$ cat src/rtl/signal_condenser.sv
// signal_condenser: debounces one async level into level, pulse and events.
// Build option: define SIGNAL_CONDENSER_FALL_EN to enable fall_pulse.
module signal_condenser #(
  parameter int SYNC_STAGES   = 2,
  parameter int STABLE_CYCLES = 50000
) (
  input  logic       clk,
  input  logic       reset,
  input  logic       in,
  output logic       level,
  output logic       pulse,
  output logic       fall_pulse,
  output logic [7:0] events
);

  localparam int CW = $clog2(STABLE_CYCLES + 1);
  localparam logic [CW-1:0] CNT_MAX = CW'(STABLE_CYCLES);
  localparam logic [CW-1:0] CNT_ONE = CW'(1);
  localparam bit SHORTCUT = (STABLE_CYCLES == 1);

  typedef enum logic [1:0] {
    LOW,
    RISE_WAIT,
    HIGH,
    FALL_WAIT
  } state_t;

  logic [SYNC_STAGES-1:0] sync_q;
  logic                   sync_in;

  state_t        state_q;
  state_t        state_d;
  logic [CW-1:0] cnt_q;
  logic [CW-1:0] cnt_d;
  logic [CW-1:0] cnt_inc;

  logic       level_d;
  logic       rise;
  logic [7:0] events_d;

  // synchronizer chain; the only consumer of the raw input
  always_ff @(posedge clk or negedge reset) begin
    if (!reset) begin
      sync_q <= '0;
    end else begin
      sync_q <= {sync_q[SYNC_STAGES-2:0], in};
    end
  end

  assign sync_in = sync_q[SYNC_STAGES-1];
  assign cnt_inc = cnt_q + CNT_ONE;

  // state and debounce counter register
  always_ff @(posedge clk or negedge reset) begin
    if (!reset) begin
      state_q <= LOW;
      cnt_q   <= '0;
    end else begin
      state_q <= state_d;
      cnt_q   <= cnt_d;
    end
  end

  // next state: a change is accepted after STABLE_CYCLES agreeing samples
  always_comb begin
    state_d = state_q;
    cnt_d   = '0;
    case (state_q)
      LOW: begin
        if (sync_in) begin
          if (SHORTCUT) begin
            state_d = HIGH;
          end else begin
            state_d = RISE_WAIT;
            cnt_d   = CNT_ONE;
          end
        end
      end
      RISE_WAIT: begin
        if (!sync_in) begin
          state_d = LOW;
        end else if (cnt_inc == CNT_MAX) begin
          state_d = HIGH;
        end else begin
          cnt_d = cnt_inc;
        end
      end
      HIGH: begin
        if (!sync_in) begin
          if (SHORTCUT) begin
            state_d = LOW;
          end else begin
            state_d = FALL_WAIT;
            cnt_d   = CNT_ONE;
          end
        end
      end
      FALL_WAIT: begin
        if (sync_in) begin
          state_d = HIGH;
        end else if (cnt_inc == CNT_MAX) begin
          state_d = LOW;
        end else begin
          cnt_d = cnt_inc;
        end
      end
      default: begin
        state_d = LOW;
      end
    endcase
  end

  // output decode: level follows the accepted side, edges become strobes
  always_comb begin
    level_d  = (state_d == HIGH) || (state_d == FALL_WAIT);
    rise     = level_d && !level;
    events_d = events;
    if (rise && (events != 8'hFF)) begin
      events_d = events + 8'd1;
    end
  end

  // registered outputs
  always_ff @(posedge clk or negedge reset) begin
    if (!reset) begin
      level  <= 1'b0;
      pulse  <= 1'b0;
      events <= '0;
    end else begin
      level  <= level_d;
      pulse  <= rise;
      events <= events_d;
    end
  end

`ifdef SIGNAL_CONDENSER_FALL_EN
  logic fall;

  assign fall = !level_d && level;

  // falling-edge strobe register
  always_ff @(posedge clk or negedge reset) begin
    if (!reset) begin
      fall_pulse <= 1'b0;
    end else begin
      fall_pulse <= fall;
    end
  end
`else
  assign fall_pulse = 1'b0;
`endif

endmodule

$ cat config.mk
export PLATFORM = asap7
export DESIGN_NAME = signal_condenser
export DESIGN_NICKNAME = d
export VERILOG_FILES = /design/src/rtl/signal_condenser.sv
export SDC_FILE = /design/constraint.sdc
export NUM_CORES = 1
export LEC_CHECK = 0
export BUFFER_PORTS_ARGS = -buffer_cell BUFx4_ASAP7_75t_R
export CAP_MARGIN = 20
export CORE_ASPECT_RATIO = 0.6
export CORE_UTILIZATION = 60
export CORNER = BC
export DETAILED_ROUTE_END_ITERATION = 12
export GPL_ROUTABILITY_DRIVEN = 0
export PLACE_DENSITY = 0.81
export SLEW_MARGIN = 10
export SYNTH_ARGS = -nofsm -noshare
export SYNTH_HDL_FRONTEND = slang
export SYNTH_SLANG_ARGS = --single-unit
$ cat constraint.sdc
# times in ps, capacitances in fF
create_clock -name clk -period 870 [get_ports clk]
set_clock_uncertainty 20 [all_clocks]
set_input_delay 174 -clock clk [delete_from_list [all_inputs] [get_ports clk]]
set_output_delay 174 -clock clk [all_outputs]
set_load 2 [all_outputs]
==> impl_metrics.yaml, run 1 <==
status:
  run_status: "completed"
sta:
  unrepaired_setup_endpoints_after_global_routing: "false"
  final_period_minus_worst_setup_slack_ps: 324
  summed_negative_setup_slack_over_all_endpoints_ps: 0
  finalSetupViolCount: 0
  period_share_pct: 37.3
  max_freq_ghz: 3.08
  slew_headroom_pct: 77.3
  tightestPinTransition_ps: 72.8
  timing.final.max_slew_violations: 0
  timing.final.hold_violations: 0
power_and_ir_drop:
  static-leakage-power_nw: 13.0
  ir_drop_worst_case_vdd_uv: 708
  power.clock.fraction_pct: 55.6
  report.power.total_mw: 0.0776
  power_density_nw_per_um2: 2850
  seq_power_share_pct: 38.3
  sw_frac_of_total_pct: 27.7
  switchingPower_mw: 0.0215
  comb_power_share_pct: 6.1
  p_int_mw: 0.0561
worst_setup_path:
  max_stage_delay_ps: 61
  crit_chain: "OR5x1 -> OR5x1 -> XOR2x2 -> AND5x2 -> AND3x1 -> XNOR2x2"
  timing.rr.start: "cnt_q[0]"
  critical_path.most_common_cell: "OR5x1_ASAP7_75t_R"
  worst-endpoint-arrival_ps: 327
  cp_max_fo: 10
  worst_setup_path_start_kind: "flop"
  worst_setup_path_end_kind: "flop"
  cp.buffers_inverters: 0
  cp_slowest_cell: "OR5x1_ASAP7_75t_R"
  worst_path_dominant_cell_family: "simple AND/OR/NAND/NOR gates"
  crit_cells: 6
  worst-r2r-cell-count: 6
  critPathKind: "flop to flop"
  crit-reg2reg-capture: "events[3]"
  worst-r2r-setup-slack_ps: 546
  worstPathRequired_ps: 873
run:
  drv_cap: 0
finish:
  antennaDiodeCount: 0
  layout-drive-gt1-share_pct: 29.6
  fin_nets: 198
  filler_cell_count: 187
  area_overhead_vs_synth_pct: 15.4
cts:
  worst_skew_pair.late_latency_ps: 36
  cts.path.max_buffers: 2
  clockRootBuffer: "BUFx2_ASAP7_75t_R"
  clock_sinks: 29
  cts_setup_buffers: 0
  cts_resized: 0
  clk_pin_slew_ps: 20
  ctsHoldBuffers: 0
  number_of_buffers_added_by_the_clock_tree_synthesis_step: 5
  cts-htree-levels: 2
  cts_tree: "done"
floorplan:
  design.portCount: 14
  floorplan.die.height_um: 6.86
  dieWidth_um: 10.1
  floorplan_die_area_sq_um: 69.2
  initial_core_util_pct: 63.8
  rows: 17
  core_box_area_sq_um: 36.9
route:
  routedLengthm2_um: 153
  drt-vias-per-instance: 6.65
  drc: 0
  m3RoutedLength_um: 172
  drtIter0Drc: 43
  routed-via-count: 1530
  m4WireLength_um: 43
  firstDrtPassIters: 4
  antenna_left: 0
  detail_route.wl_per_cell_um: 1.67
  detail_route.wirelength_um: 383
grt:
  global_route_total_usage_across_every_layer_pct: 7.29
  largest_net_degree_at_the_start_of_global_routing: 30
  first_global_vias: 1388
  gr-total-overflow: 0
  first_pass_grt_wire_length_um: 629
hold_path:
  worst_hold_path.num_cells: 1
  min_to: "sync_q[1]"
  holdCritPathClass: "flop to flop"
  min-delay-start: "sync_q[0]"
placed_design:
  numPortBuffers: 12
  dpl.hpwl_um: 288
yosys:
  synth_seq_area_share_pct: 46.6
  synth_unique_cells: 33
  post_synth_instance_area_sq_um: 23.6
  yosysWarningCount: 1
  postSynthCellCount: 155
  synth_area_per_cell_sq_um: 0.152
  synth_seq_cells: 29
==> power groups by stage <==
stage	sequential (mW)	clock, mW	combinational, mW
after floorplan	0.0306	0	0.00350
after global placement	0.0306	0	0.00460
after detailed placement	0.0306	0	0.00466
after CTS	0.0297	0.0435	0.00467
after global routing	0.0297	0.0452	0.00502
final	0.0297	0.0432	0.00473
==> cell type report <==
cell class / count / area (sq um) / area share, %
sequential: 29 / 11.0 / 40.4
multi-input combinational: 97 / 10.9 / 39.9
tie: 30 / 1.31 / 4.82
timing repair buffer: 12 / 1.22 / 4.50
tap: 34 / 0.991 / 3.64
clock buffer: 8 / 0.948 / 3.48
inverter: 20 / 0.875 / 3.22
==> state kept, by name, indices dropped and copies added, names as in the netlist <==
signal   count
state_q      1
pulse        1
level        1
sync_q       2
events       8
cnt_q       16
==> kinds of logic after synthesis <==
| family | Yosys count | share of synthesized area (%) |
|---|---|---|
| simple gates | 70 | 30.9 |
| xor+xnor | 9 | 6.12 |
| buf+inv | 27 | 6.93 |
| other cells | 2 | 0.371 |
| flops | 29 | 46.6 |
| compound gates | 18 | 9.09 |
==> worst max path at each step <==
stage	startpoint	end	slack [ps]
floorplan	cnt_q[0]	events[3]	573
global placement	cnt_q[0]	events[3]	557
detailed placement	cnt_q[0]	events[3]	553
CTS	cnt_q[0]	events[3]	548
global route	cnt_q[0]	events[3]	539
finish	cnt_q[0]	events[3]	546
==> layer usage <==
metal / part of all wire (%) / track usage, %
M6: 0 / 0
M4: 11 / 2.91
M2: 40 / 18.0
M7: 0 / 0
M3: 45 / 12.5
M5: 3.7 / 2.99
==> metrics by stage <==
step / cells / hold WS, ps / util, % / setup slack [ps] / cell area, sq um
after floorplan: 183 / 10.8 / - / 573 / 24.8
after global placement: 222 / 12.0 / 71.1 / 557 / 26.3
after detailed placement: 222 / 12.2 / 71.1 / 553 / 26.3
after CTS: 230 / 12.5 / 73.7 / 548 / 27.2
after global routing: 230 / 14.3 / 73.7 / 539 / 27.2
final: 230 / 12.2 / 73.7 / 546 / 27.2
==> synthesized netlist by cell type <==
cell type,count,share of area (%)
OR4x2_ASAP7_75t_R,1,0.49
AOI21x1_ASAP7_75t_R,6,3.0
OR3x1_ASAP7_75t_R,1,0.37
OAI21x1_ASAP7_75t_R,3,1.5
OR3x2_ASAP7_75t_R,1,0.43
AND5x1_ASAP7_75t_R,4,2.0
NAND2x1_ASAP7_75t_R,9,3.3
OAI22x1_ASAP7_75t_R,1,0.62
BUFx4_ASAP7_75t_R,1,0.43
AND3x1_ASAP7_75t_R,15,5.6
AND4x2_ASAP7_75t_R,2,0.99
DFFASRHQNx1_ASAP7_75t_R,29,47
OR2x2_ASAP7_75t_R,4,1.5
AND5x2_ASAP7_75t_R,1,1.2
BUFx2_ASAP7_75t_R,3,0.93
TIELOx1_ASAP7_75t_R,1,0.19
AND3x2_ASAP7_75t_R,1,0.43
BUFx6f_ASAP7_75t_R,3,1.9
NOR2x1_ASAP7_75t_R,4,1.5
NAND3x1_ASAP7_75t_R,2,1.4
OR3x4_ASAP7_75t_R,2,1.1
AND4x1_ASAP7_75t_R,4,1.7
OA21x2_ASAP7_75t_R,7,3.0
XOR2x2_ASAP7_75t_R,4,2.7
INVx1_ASAP7_75t_R,20,3.7
NOR3x1_ASAP7_75t_R,3,2.0
OR2x4_ASAP7_75t_R,1,0.49
OR5x1_ASAP7_75t_R,5,2.5
TIEHIx1_ASAP7_75t_R,1,0.19
AND2x2_ASAP7_75t_R,8,3.0
AO31x2_ASAP7_75t_R,1,0.99
XNOR2x2_ASAP7_75t_R,5,3.4
OR4x1_ASAP7_75t_R,2,0.87
==> layout by cell type (no fill, tap or decap), types with 2 or more instances in the layout <==
cell type,Yosys,routed
AND4x1_ASAP7_75t_R,4,4
AND2x2_ASAP7_75t_R,8,8
NAND2x1_ASAP7_75t_R,9,9
AOI21x1_ASAP7_75t_R,6,6
BUFx4_ASAP7_75t_R,1,12
OAI21x1_ASAP7_75t_R,3,3
OA21x2_ASAP7_75t_R,7,7
NOR2x1_ASAP7_75t_R,4,4
OR4x1_ASAP7_75t_R,2,2
XNOR2x2_ASAP7_75t_R,5,5
XOR2x2_ASAP7_75t_R,4,4
OR2x2_ASAP7_75t_R,4,4
INVx1_ASAP7_75t_R,20,20
NAND3x1_ASAP7_75t_R,2,2
AND3x1_ASAP7_75t_R,15,15
TIEHIx1_ASAP7_75t_R,1,29
AND4x2_ASAP7_75t_R,2,2
BUFx8_ASAP7_75t_R,0,2
DFFASRHQNx1_ASAP7_75t_R,29,29
BUFx2_ASAP7_75t_R,3,5
OR5x1_ASAP7_75t_R,5,5
NOR3x1_ASAP7_75t_R,3,3
OR3x4_ASAP7_75t_R,2,2
AND5x1_ASAP7_75t_R,4,4
Note: power is estimated with default switching activity, not from simulation.
==> inputs of run 2 (changes only) <==
--- a/config.mk
+++ b/config.mk
@@ -8,11 +8,11 @@
 export BUFFER_PORTS_ARGS = -buffer_cell BUFx4_ASAP7_75t_R
 export CAP_MARGIN = 20
 export CORE_ASPECT_RATIO = 0.6
-export CORE_UTILIZATION = 60
+export CORE_UTILIZATION = 53
 export CORNER = BC
 export DETAILED_ROUTE_END_ITERATION = 12
 export GPL_ROUTABILITY_DRIVEN = 0
-export PLACE_DENSITY = 0.81
+export PLACE_DENSITY = 0.76
 export SLEW_MARGIN = 10
 export SYNTH_ARGS = -nofsm -noshare
 export SYNTH_HDL_FRONTEND = slang
==> constraint.sdc (replaced) <==
# times in ps, capacitances in fF
create_clock -name clk -period 280 [get_ports clk]
set_clock_uncertainty 20 [all_clocks]
set_input_delay 56 -clock clk [delete_from_list [all_inputs] [get_ports clk]]
set_output_delay 56 -clock clk [all_outputs]
set_load 2 [all_outputs]
==> impl_metrics.yaml, run 2 (synthesized netlist as in run 1, its figures left out) <==
status:
  run_status: "completed"
placed_design:
  postPlaceCellArea_sq_um: 27.9
  dpl.hpwl_um: 313
  place_worst_setup_slack_ps: 5.13
  numPortBuffers: 12
finish:
  finalCoreUtilization_pct: 70.7
  area_overhead_vs_synth_pct: 24.4
  antennaDiodeCount: 0
  fin_nets: 218
  layout.cells.most_common_list: "DFFASRHQNx1_ASAP7_75t_R (29), TIEHIx1_ASAP7_75t_R (29), INVx1_ASAP7_75t_R (20)"
  flip_flop_count_of_the_largest_register_after_layout: 16
  stdcell_area_sq_um: 29.3
  largest_registers_in_the_final_layout: "cnt_q (16), events (8), sync_q (2)"
  max_flop_register: "cnt_q"
  layout-drive-gt1-share_pct: 37.0
route:
  drtIter0Drc: 41
  routed-via-count: 1625
  drt-vias-per-instance: 6.45
  m3RoutedLength_um: 189
  detail_route.wirelength_um: 414
  detail_route.wl_per_cell_um: 1.64
  routedLengthm2_um: 171
  antenna_left: 0
  firstDrtPassIters: 3
  drc: 0
  m4WireLength_um: 41
floorplan:
  dieWidth_um: 10.6
  rows: 18
  core_box_area_sq_um: 41.5
  floorplan.die.height_um: 7.17
  initial_core_util_pct: 56.9
  floorplan_die_area_sq_um: 76.0
  design.portCount: 14
sta:
  slew_headroom_pct: 82.8
  finalSetupViolCount: 0
  timing.final.max_slew_violations: 0
  final_period_minus_worst_setup_slack_ps: 276
  timing.final.hold_violations: 0
  tightestPinTransition_ps: 55.1
  unrepaired_setup_endpoints_after_global_routing: "false"
  timing.final.ws_setup_ps: 3.57
  summed_negative_setup_slack_over_all_endpoints_ps: 0
  period_share_pct: 98.7
  holdWs_ps: 4.65
  max_freq_ghz: 3.62
grt:
  global_route_total_usage_across_every_layer_pct: 7.48
  largest_net_degree_at_the_start_of_global_routing: 30
  first_pass_grt_wire_length_um: 718
  gr-total-overflow: 0
  first_global_vias: 1525
cts:
  number_of_buffers_added_by_the_clock_tree_synthesis_step: 5
  cts.path.max_buffers: 2
  worst_skew_pair.late_latency_ps: 37
  clockRootBuffer: "BUFx2_ASAP7_75t_R"
  cts_tree: "done"
  clock_sinks: 29
  cts-htree-levels: 2
  clk_pin_slew_ps: 23
power_and_ir_drop:
  power_density_nw_per_um2: 8260
  static-leakage-power_nw: 16.0
  ir_drop_worst_case_vdd_uv: 2570
worst_setup_path:
  worst_setup_path_end_kind: "flop"
  critPathKind: "flop to flop"
  cp_max_fo: 8
  worstPathRequired_ps: 285
  worst-endpoint-arrival_ps: 281
  worst-r2r-cell-count: 7
  worst_setup_path_start_kind: "flop"
hold_path:
  holdCritPathClass: "primary input to asynchronous set/reset pin"
run:
  drv_cap: 0
run 2: worst paths after layout:
kind	start	endpoint	slack, ps
max in group asynchronous	reset	cnt_q[9]	221
worst max register to register	cnt_q[1]	events[1]	4
worst min register to register	sync_q[0]	sync_q[1]	13
worst min-delay path	reset	sync_q[0]	5
min in group clk	in	sync_q[0]	11
worst max-delay path	cnt_q[1]	events[1]	4
run 2: cell type report:
cell class | instances | area [sq um]
Sequential cell | 29 | 11.0
Fill cell | 218 | 12.1
Clock inverter | 1 | 0.0875
Tie cell | 30 | 1.31
Multi-Input combinational cell | 97 | 11.1
Inverter | 20 | 0.875
Timing Repair Buffer | 32 | 3.08
Tap cell | 36 | 1.05
Clock buffer | 7 | 0.831
run 2: worst max-delay path: stages, from the launching register on:
cell	delay (ps)
DFFASRHQNx1_ASAP7_75t_R	45
OR5x1_ASAP7_75t_R	43
OR4x2_ASAP7_75t_R	44
OAI22x1_ASAP7_75t_R	17
AND5x2_ASAP7_75t_R	44
BUFx6f_ASAP7_75t_R	18
NAND3x1_ASAP7_75t_R	9
XNOR2x2_ASAP7_75t_R	22
run 2: repair_timing:
item | CTS | global route
hold buffers | 1 | 0
gates resized for setup | 0 | 1
setup buffers | 0 | 3
setup endpoints to repair | 0 | 6
endpoints found under the hold margin | 1 | 0
run 2: where the power goes:
group          switching [mW]  internal (mW)  total [mW]
Clock                  0.0590         0.0742       0.133
Sequential           0.000950         0.0905      0.0914
Combinational          0.0120        0.00559      0.0176
Total                  0.0719          0.170       0.242
run 2: metal layers:
layer,vias up,global-route usage [%],part of all wire (%)
M3,98,12.9,46
M1,617,-,-
M4,16,2.85,9.9
M7,-,0,0
M2,894,18.9,41
M6,0,0,0
M5,0,2.32,2.7
run 2: metrics by stage:
stage	instances	power, mW
detailed placement	240	0.111
global route	252	0.252
floorplan	183	0.106
finish	252	0.242
CTS	249	0.243
global placement	240	0.111
==> inputs of run 3 (changes only) <==
--- a/config.mk
+++ b/config.mk
@@ -8,11 +8,12 @@
 export BUFFER_PORTS_ARGS = -buffer_cell BUFx4_ASAP7_75t_R
 export CAP_MARGIN = 20
 export CORE_ASPECT_RATIO = 0.6
-export CORE_UTILIZATION = 53
+export CORE_UTILIZATION = 60
 export CORNER = BC
 export DETAILED_ROUTE_END_ITERATION = 12
 export GPL_ROUTABILITY_DRIVEN = 0
-export PLACE_DENSITY = 0.76
+export HOLD_SLACK_MARGIN = 6.0
+export PLACE_DENSITY = 0.81
 export SLEW_MARGIN = 10
 export SYNTH_ARGS = -nofsm -noshare
 export SYNTH_HDL_FRONTEND = slang
==> constraint.sdc (replaced) <==
# times in ps, capacitances in fF
create_clock -name clk -period 340 [get_ports clk]
set_clock_uncertainty 20 [all_clocks]
set_input_delay 68 -clock clk [delete_from_list [all_inputs] [get_ports clk]]
set_output_delay 68 -clock clk [all_outputs]
set_load 2 [all_outputs]
==> impl_metrics.yaml, run 3 (synthesized netlist as in run 1, its figures left out) <==
status:
  run_status: "completed"
hold_path:
  worst_hold_path.num_cells: 1
  holdCritPathClass: "flop to flop"
  min-delay-start: "sync_q[0]"
  min_to: "sync_q[1]"
sta:
  tightestPinTransition_ps: 72.9
  period_share_pct: 90.8
  finalSetupViolCount: 0
  holdWs_ps: 12.6
  max_freq_ghz: 3.24
  timing.final.hold_violations: 0
  summed_negative_setup_slack_over_all_endpoints_ps: 0
  slew_headroom_pct: 77.2
  timing.final.max_slew_violations: 0
  timing.final.ws_setup_ps: 31.2
  final_period_minus_worst_setup_slack_ps: 309
  unrepaired_setup_endpoints_after_global_routing: "false"
grt:
  gr-total-overflow: 0
  first_pass_grt_wire_length_um: 649
  global_route_total_usage_across_every_layer_pct: 7.44
  first_global_vias: 1448
  largest_net_degree_at_the_start_of_global_routing: 30
run:
  drv_cap: 0
finish:
  seq_area_sq_um: 11.0
  layout-drive-gt1-share_pct: 29.9
  max_flop_register: "cnt_q"
  layout.cells.most_common_list: "DFFASRHQNx1_ASAP7_75t_R (29), TIEHIx1_ASAP7_75t_R (29), INVx1_ASAP7_75t_R (20)"
  antennaDiodeCount: 0
  area_overhead_vs_synth_pct: 14.2
  multiInputGateArea_sq_um: 10.9
  largest_registers_in_the_final_layout: "cnt_q (16), events (8), sync_q (2)"
  filler_cell_count: 175
  finalCoreUtilization_pct: 72.9
  flip_flop_count_of_the_largest_register_after_layout: 16
  final_cells: 231
  fin_nets: 199
  stdcell_area_sq_um: 26.9
cts:
  number_of_buffers_added_by_the_clock_tree_synthesis_step: 5
  clock_sinks: 29
  cts_setup_buffers: 0
  cts-htree-levels: 2
  worst_skew_pair.late_latency_ps: 37
  clk_pin_slew_ps: 20
  ctsHoldBuffers: 0
  cts_tree: "done"
  clockRootBuffer: "BUFx2_ASAP7_75t_R"
  cts_resized: 0
  cts.path.max_buffers: 2
route:
  detail_route.wl_per_cell_um: 1.66
  routed-via-count: 1537
  detail_route.wirelength_um: 384
  antenna_left: 0
  firstDrtPassIters: 3
  drtIter0Drc: 42
  drt-vias-per-instance: 6.65
  drc: 0
worst_setup_path:
  worst_setup_path_end_kind: "flop"
  worst-r2r-cell-count: 6
  timing.rr.start: "cnt_q[0]"
  max_stage_delay_ps: 56
  worstPathRequired_ps: 344
  critPathKind: "flop to flop"
  cp_slowest_cell: "DFFASRHQNx1_ASAP7_75t_R"
  worst-r2r-setup-slack_ps: 31
  worst_setup_path_start_kind: "flop"
  worst-endpoint-arrival_ps: 312
  crit-reg2reg-capture: "events[3]"
  cp_max_fo: 10
  crit_chain: "OR5x1 -> OR5x1 -> XOR2x2 -> AND5x2 -> AND3x1 -> XNOR2x2"
  critical_path.most_common_cell: "OR5x1_ASAP7_75t_R"
floorplan:
  rows: 17
  core_box_area_sq_um: 36.9
  initial_core_util_pct: 63.8
  dieWidth_um: 10.1
  design.portCount: 14
  floorplan.die.height_um: 6.86
  floorplan_die_area_sq_um: 69.2
power_and_ir_drop:
  report.power.total_mw: 0.161
  power_density_nw_per_um2: 5960
  static-leakage-power_nw: 12.8
  ir_drop_worst_case_vdd_uv: 1650
placed_design:
  place_worst_setup_slack_ps: 36.1
  dpl.hpwl_um: 293
  place.detailed.instances: 223
  numPortBuffers: 12
  postPlaceCellArea_sq_um: 26.3
run 3: routing by layer:
layer  part of all wire, %  vias up  GRT usage (%)  routed length (um)
M7                       0        -              0                   0
M2                      37      824           17.9                 142
M3                      47      114           12.9                 180
M6                       0        0              0                   0
M4                      13       19           3.92                  51
M5                     2.6        0           2.25                  10
M1                       -      580              -                   -
run 3: how the worst max path moves through the flow:
stage / start / to / slack (ps) / cells after the start
after floorplan: cnt_q[0] / events[3] / 43 / 7
after global placement: cnt_q[0] / events[3] / 41 / 6
after global routing: cnt_q[0] / events[3] / 27 / 6
final: cnt_q[0] / events[3] / 31 / 6
after detailed placement: cnt_q[0] / events[3] / 36 / 6
after CTS: cnt_q[0] / events[3] / 34 / 6
run 3: where the power goes:
part / internal (mW) / total [mW] / switching [mW] / leakage, nW
sequential: 0.0747 / 0.0761 / 0.00135 / 2.96
combinational: 0.00317 / 0.0121 / 0.00890 / 9.48
clock: 0.0309 / 0.0725 / 0.0416 / 0.348
total: 0.109 / 0.161 / 0.0518 / 12.8
run 3: critical path: cells and delay by family, from the launching register on:
family / cells / cell delay, ps
simple gates: 4 / 163
xor+xnor: 2 / 54
flops: 1 / 56
run 3: final cells by class:
| class | count | area share (%) |
|---|---|---|
| flip-flops and latches | 29 | 40.8 |
| multi-input cells | 97 | 40.3 |
| repair buffers | 13 | 4.87 |
| tie cells | 30 | 4.87 |
| well taps | 34 | 3.68 |
| inverters | 20 | 3.25 |
| clock buffers | 8 | 2.17 |
